===== src/rtl/sat_counter.sv =====
// Saturating up-counter with synchronous clear; clear has priority over increment.
module sat_counter #(
    parameter int unsigned W = 8
) (
    input  logic         clk,
    input  logic         rst,
    input  logic         clr,
    input  logic         inc,
    output logic [W-1:0] q
);

    logic [W-1:0] cnt_q, cnt_d;

    always_comb begin
        cnt_d = cnt_q;
        if (clr) begin
            cnt_d = '0;
        end else if (inc && (cnt_q != '1)) begin
            cnt_d = cnt_q + 1'b1;
        end
    end

    always_ff @(posedge clk) begin
        if (rst) begin
            cnt_q <= '0;
        end else begin
            cnt_q <= cnt_d;
        end
    end

    assign q = cnt_q;

endmodule


===== config.mk =====
export PLATFORM = asap7
export DESIGN_NAME = sat_counter
export DESIGN_NICKNAME = d
export VERILOG_FILES = /design/src/rtl/sat_counter.sv
export SDC_FILE = /design/constraint.sdc
export NUM_CORES = 1
export LEC_CHECK = 0
export BUFFER_PORTS_ARGS = -buffer_cell BUFx2_ASAP7_75t_R
export CAP_MARGIN = 40
export CELL_PAD_IN_SITES_DETAIL_PLACEMENT = 0
export CELL_PAD_IN_SITES_GLOBAL_PLACEMENT = 1
export CORE_AREA = 1.2 1.2 5.3 5.5
export CORNER = TC
export CTS_BUF_LIST = BUFx4_ASAP7_75t_R
export DETAILED_ROUTE_END_ITERATION = 16
export DIE_AREA = 0 0 6.5 6.7
export GPL_TIMING_DRIVEN = 0
export PLACE_DENSITY_LB_ADDON = 0.1
export SLEW_MARGIN = 20
export SYNTH_ARGS = -nofsm -noshare
export SYNTH_HDL_FRONTEND = slang
export SYNTH_SLANG_ARGS = --single-unit
export TNS_END_PERCENT = 20

===== constraint.sdc =====
# times in ps, capacitances in fF
create_clock -name clk -period 545 [get_ports clk]
set_input_delay 27.25 -clock clk [delete_from_list [all_inputs] [get_ports clk]]
set_output_delay 27.25 -clock clk [all_outputs]
set_load 1 [all_outputs]

==> flow_metrics.env, run 1 <==
export IMPL_detailedPlacementHpwl_um=83.6
export IMPL_synth_nets=46
export IMPL_min_path_type="in2reg"
export IMPL_fp_dieW_um=6.50
export IMPL_final_antenna_net_count=0
export IMPL_drt_pre_antenna_iters=2
export IMPL_cts_max_level=1
export IMPL_drt_total_wl_um=106
export IMPL_grtUsageTotal_pct=3.42
export IMPL_grt_setup_unrepaired="false"
export IMPL_multiInputGateArea_um2=2.62
export IMPL_top_level_ports=12
export IMPL_slew_limit_headroom_pct=78.3
export IMPL_power_density_mw_per_mm2=4740
export IMPL_proportion_of_layout_cells_with_a_drive_suffix_above_1_pct=36.2
export IMPL_nets=64
export IMPL_clock_fmax_mhz=4030
export IMPL_post_synth_instance_area_um2=5.35
export IMPL_post_cts_repair_setup_buffers=0
export IMPL_largest_register_ffs=8
export IMPL_status="finished clean"
export IMPL_synth_ff_latch_count=8
export IMPL_power_leakage_nw=6.42
export IMPL_worstMarginPinSlew_ps=69.5
export IMPL_critical_path_reg2reg_endpoint="q[7]$_SDFFE_PP0P_"
export IMPL_rr_worst_depth=5
export IMPL_worstReg2RegStart="q[2]$_SDFFE_PP0P_"
export IMPL_p_int_mw=0.0284
export IMPL_seqCellArea_um2=2.33
export IMPL_cts_tree="built"
export IMPL_std_cell_rows=15
export IMPL_setup_viol_count_final=0
export IMPL_ant_cells=0
export IMPL_min_delay_worst_endpoint="q[7]$_SDFFE_PP0P_"
export IMPL_tns_ps=0
export IMPL_syn_area_per_cell_um2=0.127
export IMPL_die_ar_um2=43.6
export IMPL_clk_transition_reported_paths_ps=13
export IMPL_via_count=443
export IMPL_vias_in_the_first_global_route=453
export IMPL_synth_yosys_seq_area_share_pct=43.6
export IMPL_clkPwrFrac_pct=44.4
export IMPL_synth_lib_cells_used_distinct=14
export IMPL_setup_reg_to_reg_worst_slack_ps=297
export IMPL_timing_hold_worst_path_depth=3
export IMPL_part_of_the_power_in_combinational_logic_pct=5.1
export IMPL_fin_worst_skew_ps=1.40
export IMPL_p_sw_share_pct=19.9
export IMPL_power_switching_mw=0.00705
export IMPL_share_seq_of_total_power_pct=50.5
export IMPL_core_area_um2=16.4
export IMPL_maxCapViolCount=0
export IMPL_clock_root_buffer="BUFx4_ASAP7_75t_R"
export IMPL_critPathKind="reg2reg"
export IMPL_max_vdd_ir_drop_mv=0.734
export IMPL_die_height_um=6.70
export IMPL_dr_first_iter_drc_count=5
export IMPL_clkLatencyLatePin_ps=46
export IMPL_first_pass_grt_wire_length_um=181
export IMPL_layout_worst_path_cycle_share_pct=45.6
export IMPL_gp_congestion=0.495
export IMPL_synthesis_instances=42
export IMPL_wl_per_cell_um=1.20
export IMPL_dp_cells=83
export IMPL_filler_cell_count=110
export IMPL_overflow=0
export IMPL_floorplan_initialDensity_pct=32.6
export IMPL_viasPerCell=5.03
export IMPL_io_buffers=11
export IMPL_critical_path_endpoint_type="flop"
export IMPL_final_cells=88
export IMPL_cp_max_fo=5
export IMPL_period_needed_ps=248
export IMPL_syn_to_final_growth_pct=39.8
export IMPL_hold_path_startpoint="clr"
export IMPL_tritoncts_num_buffers=3
export IMPL_synth_yosys_warnings=1
export IMPL_hold_violations=0
export IMPL_critical_path_startpoint_type="flop"
export IMPL_worst_endpoint_arrival_ps=284
export IMPL_maxSlewViolCount=0
export IMPL_drc=0
export IMPL_grt_start_max_net_pins=9
export IMPL_cts_sinks=8
export IMPL_ctsLongestPathBuffers=2
export IMPL_timing_critical_path_required_ps=581
-- per-layer routing --
| metal | vias up | global-route usage [%] | wire, um |
|---|---|---|---|
| M1 | 181 | - | - |
| M2 | 229 | 6.07 | 40 |
| M3 | 25 | 6.10 | 45 |
| M4 | 8 | 2.62 | 13 |
| M5 | 0 | 2.26 | 6 |
| M6 | 0 | 0 | 0 |
| M7 | - | 0 | 0 |
-- power groups by stage --
stage          logic [mW]  registers, mW  clock network (mW)
6_report          0.00181         0.0179              0.0157
5_1_grt           0.00193         0.0179              0.0166
4_1_cts           0.00182         0.0179              0.0159
3_5_place_dp      0.00169         0.0184                   0
3_3_place_gp      0.00165         0.0184                   0
2_1_floorplan    0.000863         0.0184                   0
-- worst max-delay path, cell delays in order, from the launching register on --
cell and delay [ps]:
DFFHQNx1_ASAP7_75t_R 66, OR3x1_ASAP7_75t_R 41, OR4x1_ASAP7_75t_R 55, OR3x1_ASAP7_75t_R 39, AOI211x1_ASAP7_75t_R 16, BUFx2_ASAP7_75t_R 21
-- per-stage QoR --
step           total power [mW]  hold WS, ps  setup slack, ps  util [%]  cell area, um2
5_1_grt                  0.0364         11.8              287      45.6            7.48
3_5_place_dp             0.0201         42.5              307      42.8            7.03
3_3_place_gp             0.0200         42.2              309      42.8            7.03
4_1_cts                  0.0356         9.97              298      45.6            7.48
6_report                 0.0354         10.9              297      45.6            7.48
2_1_floorplan            0.0192         22.9              317         -            5.35
-- cell type report --
type	instances	share of cell area, %
Sequential cell	8	31.2
Multi-Input combinational cell	25	35.1
Clock buffer	3	4.09
Timing Repair Buffer	13	12.7
Tap cell	30	11.7
Inverter	9	5.26
-- synth_stat cells --
cell type             number  area (um2)
AOI21x1_ASAP7_75t_R        1       0.117
OR3x1_ASAP7_75t_R          6       0.525
DFFHQNx1_ASAP7_75t_R       8        2.33
NOR2x1_ASAP7_75t_R         2       0.175
NAND2x1_ASAP7_75t_R        1      0.0875
AOI211x1_ASAP7_75t_R       1       0.175
OR5x1_ASAP7_75t_R          1       0.117
OAI21x1_ASAP7_75t_R        4       0.467
OA211x2_ASAP7_75t_R        4       0.467
AND3x1_ASAP7_75t_R         2       0.175
AO21x1_ASAP7_75t_R         1      0.0875
OR5x2_ASAP7_75t_R          1       0.131
INVx1_ASAP7_75t_R          9       0.394
OR4x1_ASAP7_75t_R          1       0.102
-- repair_timing --
action                                 in CTS  in global routing
hold buffers                                2                  0
endpoints found under the hold margin       1                  0
gates resized for setup                     0                  0
-- how the worst max path moves through the flow --
stage	startpoint	to	slack (ps)	depth (start not counted)
finish	q[2]$_SDFFE_PP0P_	q[7]$_SDFFE_PP0P_	297	5
global route	q[2]$_SDFFE_PP0P_	q[7]$_SDFFE_PP0P_	287	5
CTS	q[2]$_SDFFE_PP0P_	q[7]$_SDFFE_PP0P_	298	5
detailed placement	q[2]$_SDFFE_PP0P_	q[6]$_SDFFE_PP0P_	307	4
global placement	q[2]$_SDFFE_PP0P_	q[6]$_SDFFE_PP0P_	309	4
floorplan	q[2]$_SDFFE_PP0P_	q[6]$_SDFFE_PP0P_	317	4
-- placed cells by master, fill, tap and decap left out --
master                instances
AND3x1_ASAP7_75t_R            2
AO21x1_ASAP7_75t_R            1
AOI211x1_ASAP7_75t_R          1
AOI21x1_ASAP7_75t_R           1
BUFx2_ASAP7_75t_R            13
BUFx4_ASAP7_75t_R             3
DFFHQNx1_ASAP7_75t_R          8
INVx1_ASAP7_75t_R             9
NAND2x1_ASAP7_75t_R           1
NOR2x1_ASAP7_75t_R            2
OA211x2_ASAP7_75t_R           4
OAI21x1_ASAP7_75t_R           4
OR3x1_ASAP7_75t_R             6
OR4x1_ASAP7_75t_R             1
OR5x1_ASAP7_75t_R             1
OR5x2_ASAP7_75t_R             1
-- cell families after synthesis --
group	after synthesis	synth area share [%]
simple gates	14	24.5
flops	8	43.6
compound gates	11	24.5
buf+inv	9	7.36
No activity file was read; power rests on OpenSTA's default activity.
==> run 2: changes to the inputs <==
Settings changed: ABC_AREA from default to 1, CORE_AREA 1.2 1.2 5.3 5.5 to default, CORE_MARGIN from default to 1.2, CORE_UTILIZATION from default to 39, DIE_AREA 0 0 6.5 6.7 to default.
Clock period 545 ps to 220 ps, I/O delays scaled along.
==> run 2 against run 1 <==
Effect of this change: global-route usage rose by 0.38 points; critical path depth rose by 1; die area rose by 10%; non-clock buffer count did not move; critical endpoint is now q[3]$_SDFFE_PP0P_; largest power group unchanged.
==> flow_metrics.env, run 2 <==
export IMPL_final_antenna_net_count=0
export IMPL_worstMarginPinSlew_ps=63.3
export IMPL_cts_sinks=8
export IMPL_yosys_top_cells_area="DFFHQNx1_ASAP7_75t_R 29%, NOR2x2_ASAP7_75t_R 11%, NAND2x1_ASAP7_75t_R 8.7%"
export IMPL_layout_cells_most_common_list="12 x BUFx2_ASAP7_75t_R, 9 x INVx1_ASAP7_75t_R, 8 x NAND2x1_ASAP7_75t_R, 8 x DFFHQNx1_ASAP7_75t_R, 6 x NOR2x2_ASAP7_75t_R"
export IMPL_critPathKind="reg2reg"
export IMPL_fin_worst_skew_ps=0.986
export IMPL_vias_in_the_first_global_route=563
export IMPL_fp_dieW_um=6.93
export IMPL_critical_path_endpoint_type="flop"
export IMPL_synth_nets=67
export IMPL_dr_first_iter_drc_count=1
export IMPL_share_of_the_synthesized_area_in_the_top_cell_type_pct=29.1
export IMPL_mostFrequentLayoutCell="BUFx2_ASAP7_75t_R"
export IMPL_cts_max_level=1
export IMPL_maxCapViolCount=0
export IMPL_overflow=0
export IMPL_slew_limit_headroom_pct=80.2
export IMPL_power_leakage_nw=8.60
export IMPL_yosysTopAreaCell="DFFHQNx1_ASAP7_75t_R"
export IMPL_die_ar_um2=48.1
export IMPL_yosysMostFrequentCell="INVx1_ASAP7_75t_R"
export IMPL_clock_root_buffer="BUFx4_ASAP7_75t_R"
export IMPL_post_route_cell_area_um2=10.1
export IMPL_ant_cells=0
export IMPL_viasPerCell=4.84
export IMPL_top_level_ports=12
export IMPL_status="finished clean"
export IMPL_clk_transition_reported_paths_ps=13
export IMPL_core_area_um2=19.4
export IMPL_tritoncts_num_buffers=3
export IMPL_syn_area_per_cell_um2=0.127
export IMPL_timing_critical_path_required_ps=256
export IMPL_final_core_util_pct=52.3
export IMPL_clock_fmax_mhz=4890
export IMPL_via_count=532
export IMPL_detailedPlacementHpwl_um=105
export IMPL_critical_path_startpoint_type="flop"
export IMPL_ctsLongestPathBuffers=2
export IMPL_proportion_of_layout_cells_with_a_drive_suffix_above_1_pct=42.3
export IMPL_drc=0
export IMPL_largest_register_ffs=8
export IMPL_io_buffers=11
export IMPL_dp_worst_setup_slack_ps=7.65
export IMPL_critPathMaxStageDelay_ps=69
export IMPL_synth_ff_latch_count=8
export IMPL_synthesis_instances=63
export IMPL_drt_pre_antenna_iters=2
export IMPL_synth_lib_cells_used_distinct=18
export IMPL_ys_async_rst_share_pct=0
export IMPL_worstPathCellList="NOR2x1, NAND2x2, NOR2x2, OAI21x1, NAND2x1, NOR2x2"
export IMPL_hold_violations=0
export IMPL_cpMostUsedCell="NOR2x2_ASAP7_75t_R"
export IMPL_cp_max_fo=4
export IMPL_grt_setup_unrepaired="false"
export IMPL_period_needed_ps=204
export IMPL_cts_tree="built"
export IMPL_drt_total_wl_um=123
export IMPL_grtUsageTotal_pct=3.80
export IMPL_std_cell_rows=16
export IMPL_post_synth_instance_area_um2=8.02
export IMPL_syn_to_final_growth_pct=26.4
export IMPL_setup_viol_count_final=0
export IMPL_maxSlewViolCount=0
export IMPL_synth_yosys_warnings=1
export IMPL_post_synth_most_frequent_cells="9 x INVx1_ASAP7_75t_R, 8 x DFFHQNx1_ASAP7_75t_R, 8 x NAND2x1_ASAP7_75t_R, 6 x NOR2x2_ASAP7_75t_R, 5 x NOR2x1_ASAP7_75t_R"
export IMPL_min_path_type="in2reg"
export IMPL_worst_endpoint_arrival_ps=240
export IMPL_tns_ps=0
export IMPL_wl_per_cell_um=1.12
export IMPL_yosys_most_used_dff="DFFHQNx1_ASAP7_75t_R"
export IMPL_critical_path_slowest_cell="DFFHQNx1_ASAP7_75t_R"
export IMPL_power_density_mw_per_mm2=8920
export IMPL_nets=84
export IMPL_layout_worst_path_cycle_share_pct=92.9
export IMPL_grt_start_max_net_pins=7
export IMPL_max_vdd_ir_drop_mv=2.34
export IMPL_synth_yosys_seq_area_share_pct=29.1
export IMPL_floorplan_initialDensity_pct=41.4
export IMPL_gp_congestion=0.452
export IMPL_die_height_um=6.93
export IMPL_postPlaceCellArea_um2=9.75
export IMPL_setup_ws_ps=15.6
export IMPL_first_pass_grt_wire_length_um=228
export IMPL_clkLatencyLatePin_ps=46
==> run 2: changes by cell type in the layout (fill, tap and decap cells not counted), moves of 2 or more <==
| cell | delta |
|---|---|
| NAND2x1_ASAP7_75t_R | +7 |
| NOR2x2_ASAP7_75t_R | +6 |
| OR3x1_ASAP7_75t_R | -6 |
| NOR3x1_ASAP7_75t_R | +4 |
| NOR2x1_ASAP7_75t_R | +3 |
| OA211x2_ASAP7_75t_R | -3 |
| AND2x4_ASAP7_75t_R | +2 |
| AND3x1_ASAP7_75t_R | -2 |
| AO21x1_ASAP7_75t_R | +2 |
| AOI21x1_ASAP7_75t_R | +2 |
| INVx2_ASAP7_75t_R | +2 |
| NAND2x2_ASAP7_75t_R | +2 |
| OA21x2_ASAP7_75t_R | +2 |
==> run 2: stage by stage <==
step / hold WS (ps) / std cells / total power [mW]
5_1_grt: 12.1 / 110 / 0.0938
6_report: 9.76 / 110 / 0.0904
2_1_floorplan: 16.0 / 63 / 0.0503
3_3_place_gp: 44.3 / 106 / 0.0525
4_1_cts: 9.01 / 110 / 0.0917
3_5_place_dp: 44.2 / 106 / 0.0525
==> run 2: layer usage <==
layer	global-route usage (%)	vias up	wire length, um
M7	0	-	0
M6	0	0	0
M5	2.64	0	8
M4	1.97	11	7
M3	6.15	23	50
M2	8.13	270	57
M1	-	228	-
==> run 2: power breakdown <==
group | leakage, nW | internal, mW | switching (mW)
clock | 0.358 | 0.0244 | 0.0145
combinational | 6.49 | 0.00316 | 0.00434
sequential | 1.76 | 0.0438 | 0.000276
total | 8.60 | 0.0713 | 0.0191
==> run 2: layout make-up <==
type / count / area [um2]
Clock buffer: 3 / 0.306
Inverter: 11 / 0.510
Buffer: 1 / 0.146
Sequential cell: 8 / 2.33
Multi-Input combinational cell: 43 / 5.03
Tap cell: 32 / 0.933
Timing Repair Buffer: 12 / 0.875
Fill cell: 122 / 9.23
==> run 2: final timing paths <==
| path | startpoint | end | slack, ps | depth (start not counted) |
|---|---|---|---|---|
| hold reg to reg | q[7]$_SDFFE_PP0P_ | q[7]$_SDFFE_PP0P_ | 66 | 1 |
| setup reg to reg | q[3]$_SDFFE_PP0P_ | q[3]$_SDFFE_PP0P_ | 16 | 6 |
| hold / removal | clr | q[0]$_SDFFE_PP0P_ | 10 | 4 |
| setup / recovery | q[3]$_SDFFE_PP0P_ | q[3]$_SDFFE_PP0P_ | 16 | 6 |
==> run 2: what timing repair did <==
action | 4_1_cts | 5_1_grt
setup buffers | 0 | 0
gates resized for setup | 0 | 0
hold buffers | 1 | 0
endpoints found under the hold margin | 1 | 0
==> run 2: critical path: cells and delay by family, from the launching register on <==
kind	cells	cell delay [ps]
compound gates	1	16
flops	1	69
simple gates	5	107
==> run 2: cell families after synthesis <==
logic type / after synthesis / synth area share [%]
AO/OA/AOI/OAI: 13 / 17.5
buffers and inverters: 12 / 8.18
flip-flops: 8 / 29.1
AND/OR/NAND/NOR: 30 / 45.3
==> run 3: changes to the inputs <==
==> constraint.sdc (replaced) <==
# times in ps, capacitances in fF
create_clock -name clk -period 220 [get_ports clk]
set_input_delay 22 -clock clk [delete_from_list [all_inputs] [get_ports clk]]
set_output_delay 22 -clock clk [all_outputs]
set_load 1 [all_outputs]
==> run 3 against run 2 <==
Effect of this change: via count shrank 0.56%; critical path depth unchanged; clock power about the same; worst hold slack worse by 4.5 ps; core utilization shrank 0.38 points; first-iteration DRC count did not move; register-to-register slack about the same; non-clock buffer count fell by 1; sequential power barely moved; clock-buffer cell count is the same; routed wire length down 0.81%.
==> flow_metrics.env, run 3 (synthesized netlist as in run 2, its figures left out) <==
export IMPL_first_pass_grt_wire_length_um=228
export IMPL_hold_buffers=0
export IMPL_timing_hold_worst_path_depth=3
export IMPL_power_leakage_nw=8.53
export IMPL_setup_reg_to_reg_worst_slack_ps=16
export IMPL_grt_setup_unrepaired="false"
export IMPL_cts_sinks=8
export IMPL_crit_path_buffers_inverters=0
export IMPL_tritoncts_num_buffers=3
export IMPL_final_antenna_net_count=0
export IMPL_ctsLongestPathBuffers=2
export IMPL_cts_repair_resized=0
export IMPL_min_path_type="in2reg"
export IMPL_fin_worst_skew_ps=0.974
export IMPL_top_level_ports=12
export IMPL_clock_fmax_mhz=4890
export IMPL_critical_path_reg2reg_endpoint="q[3]$_SDFFE_PP0P_"
export IMPL_overflow=0
export IMPL_maxSlewViolCount=0
export IMPL_largest_register_ffs=8
export IMPL_mostFrequentLayoutCell="BUFx2_ASAP7_75t_R"
export IMPL_worstPathCellList="NOR2x1, NAND2x2, NOR2x2, OAI21x1, NAND2x1, NOR2x2"
export IMPL_cp_max_fo=4
export IMPL_critical_path_endpoint_type="flop"
export IMPL_gp_congestion=0.452
export IMPL_drt_pre_antenna_iters=2
export IMPL_nets=83
export IMPL_wl_per_cell_um=1.12
export IMPL_worstMarginPinSlew_ps=63.4
export IMPL_cpMostUsedCell="NOR2x2_ASAP7_75t_R"
export IMPL_critPathKind="reg2reg"
export IMPL_io_buffers=11
export IMPL_drc=0
export IMPL_drt_total_wl_um=122
export IMPL_hold_violations=0
export IMPL_hold_path_startpoint="inc"
export IMPL_post_cts_repair_setup_buffers=0
export IMPL_std_cell_rows=16
export IMPL_grtUsageTotal_pct=3.80
export IMPL_status="finished clean"
export IMPL_vias_in_the_first_global_route=557
export IMPL_worstReg2RegStart="q[3]$_SDFFE_PP0P_"
export IMPL_min_delay_worst_endpoint="q[0]$_SDFFE_PP0P_"
export IMPL_period_needed_ps=204
export IMPL_grt_start_max_net_pins=7
export IMPL_dr_first_iter_drc_count=1
export IMPL_detailedPlacementHpwl_um=105
export IMPL_viasPerCell=4.85
export IMPL_syn_to_final_growth_pct=25.5
export IMPL_floorplan_initialDensity_pct=41.4
export IMPL_critical_path_slowest_cell="DFFHQNx1_ASAP7_75t_R"
export IMPL_max_vdd_ir_drop_mv=2.34
export IMPL_power_density_mw_per_mm2=8970
export IMPL_filler_cell_count=123
export IMPL_layout_cells_most_common_list="11 x BUFx2_ASAP7_75t_R, 9 x INVx1_ASAP7_75t_R, 8 x NAND2x1_ASAP7_75t_R, 8 x DFFHQNx1_ASAP7_75t_R, 6 x NOR2x2_ASAP7_75t_R"
export IMPL_slew_limit_headroom_pct=80.2
export IMPL_clock_root_buffer="BUFx4_ASAP7_75t_R"
export IMPL_clk_transition_reported_paths_ps=13
export IMPL_via_count=529
export IMPL_cts_max_level=1
export IMPL_core_area_um2=19.4
export IMPL_worst_endpoint_arrival_ps=240
export IMPL_die_ar_um2=48.1
export IMPL_layout_worst_path_cycle_share_pct=92.9
export IMPL_setup_viol_count_final=0
export IMPL_fp_dieW_um=6.93
export IMPL_critical_path_startpoint_type="flop"
export IMPL_setup_ws_ps=15.5
export IMPL_cts_tree="built"
export IMPL_ant_cells=0
export IMPL_clkLatencyLatePin_ps=46
export IMPL_critPathMaxStageDelay_ps=69
export IMPL_timing_critical_path_required_ps=256
export IMPL_tns_ps=0
export IMPL_rr_worst_depth=6
export IMPL_dp_worst_setup_slack_ps=7.65
export IMPL_proportion_of_layout_cells_with_a_drive_suffix_above_1_pct=41.6
export IMPL_die_height_um=6.93
export IMPL_timing_critical_path_max_delay_family="simple AND/OR/NAND/NOR gates"
export IMPL_maxCapViolCount=0
run 3: cell types whose count changed in the layout (fill, tap and decap cells not counted):
cell               change
BUFx2_ASAP7_75t_R      -1
run 3: area by class of cell:
class,instances,area (um2),area share (%)
plain buffers,1,0.146,1.45
clock buffers,3,0.306,3.04
well taps,32,0.933,9.28
flip-flops and latches,8,2.33,23.2
inverters,11,0.510,5.07
multi-input cells,43,5.03,50.0
repair buffers,11,0.802,7.97
run 3: worst min-delay path: stages:
cell	delay, ps
BUFx2_ASAP7_75t_R	21
OAI21x1_ASAP7_75t_R	12
AOI21x1_ASAP7_75t_R	9
run 3: power breakdown:
group | internal [mW] | switching [mW] | leakage, nW
logic | 0.00294 | 0.00427 | 6.42
registers | 0.0438 | 0.000276 | 1.76
clock network | 0.0244 | 0.0145 | 0.358
total | 0.0711 | 0.0191 | 8.53
run 3: through the flow:
step | std cells | hold slack (ps) | cell area (um2) | power [mW] | utilization (%)
CTS | 109 | 5.15 | 10.1 | 0.0914 | 52.0
floorplan | 63 | 27.0 | 8.02 | 0.0503 | -
global route | 109 | 7.13 | 10.1 | 0.0935 | 52.0
global placement | 106 | 55.3 | 9.75 | 0.0525 | 50.4
finish | 109 | 5.23 | 10.1 | 0.0902 | 52.0
detailed placement | 106 | 55.2 | 9.75 | 0.0525 | 50.4
run 3: metal layers:
metal | share of wire (%) | wire length [um] | GRT usage (%) | vias to the layer above
M2 | 47 | 57 | 8.13 | 269
M6 | 0 | 0 | 0 | 0
M7 | 0 | 0 | 0 | -
M3 | 41 | 50 | 6.15 | 23
M5 | 6.6 | 8 | 2.64 | 0
M1 | - | - | - | 226
M4 | 4.9 | 6 | 1.97 | 11
run 3: worst max path at each step:
stage	startpoint	end	depth (start not counted)
after global routing	q[3]$_SDFFE_PP0P_	q[2]$_SDFFE_PP0P_	5
after global placement	q[3]$_SDFFE_PP0P_	q[3]$_SDFFE_PP0P_	6
after CTS	q[3]$_SDFFE_PP0P_	q[3]$_SDFFE_PP0P_	6
after detailed placement	q[3]$_SDFFE_PP0P_	q[3]$_SDFFE_PP0P_	6
final	q[3]$_SDFFE_PP0P_	q[3]$_SDFFE_PP0P_	6
after floorplan	q[3]$_SDFFE_PP0P_	q[3]$_SDFFE_PP0P_	6
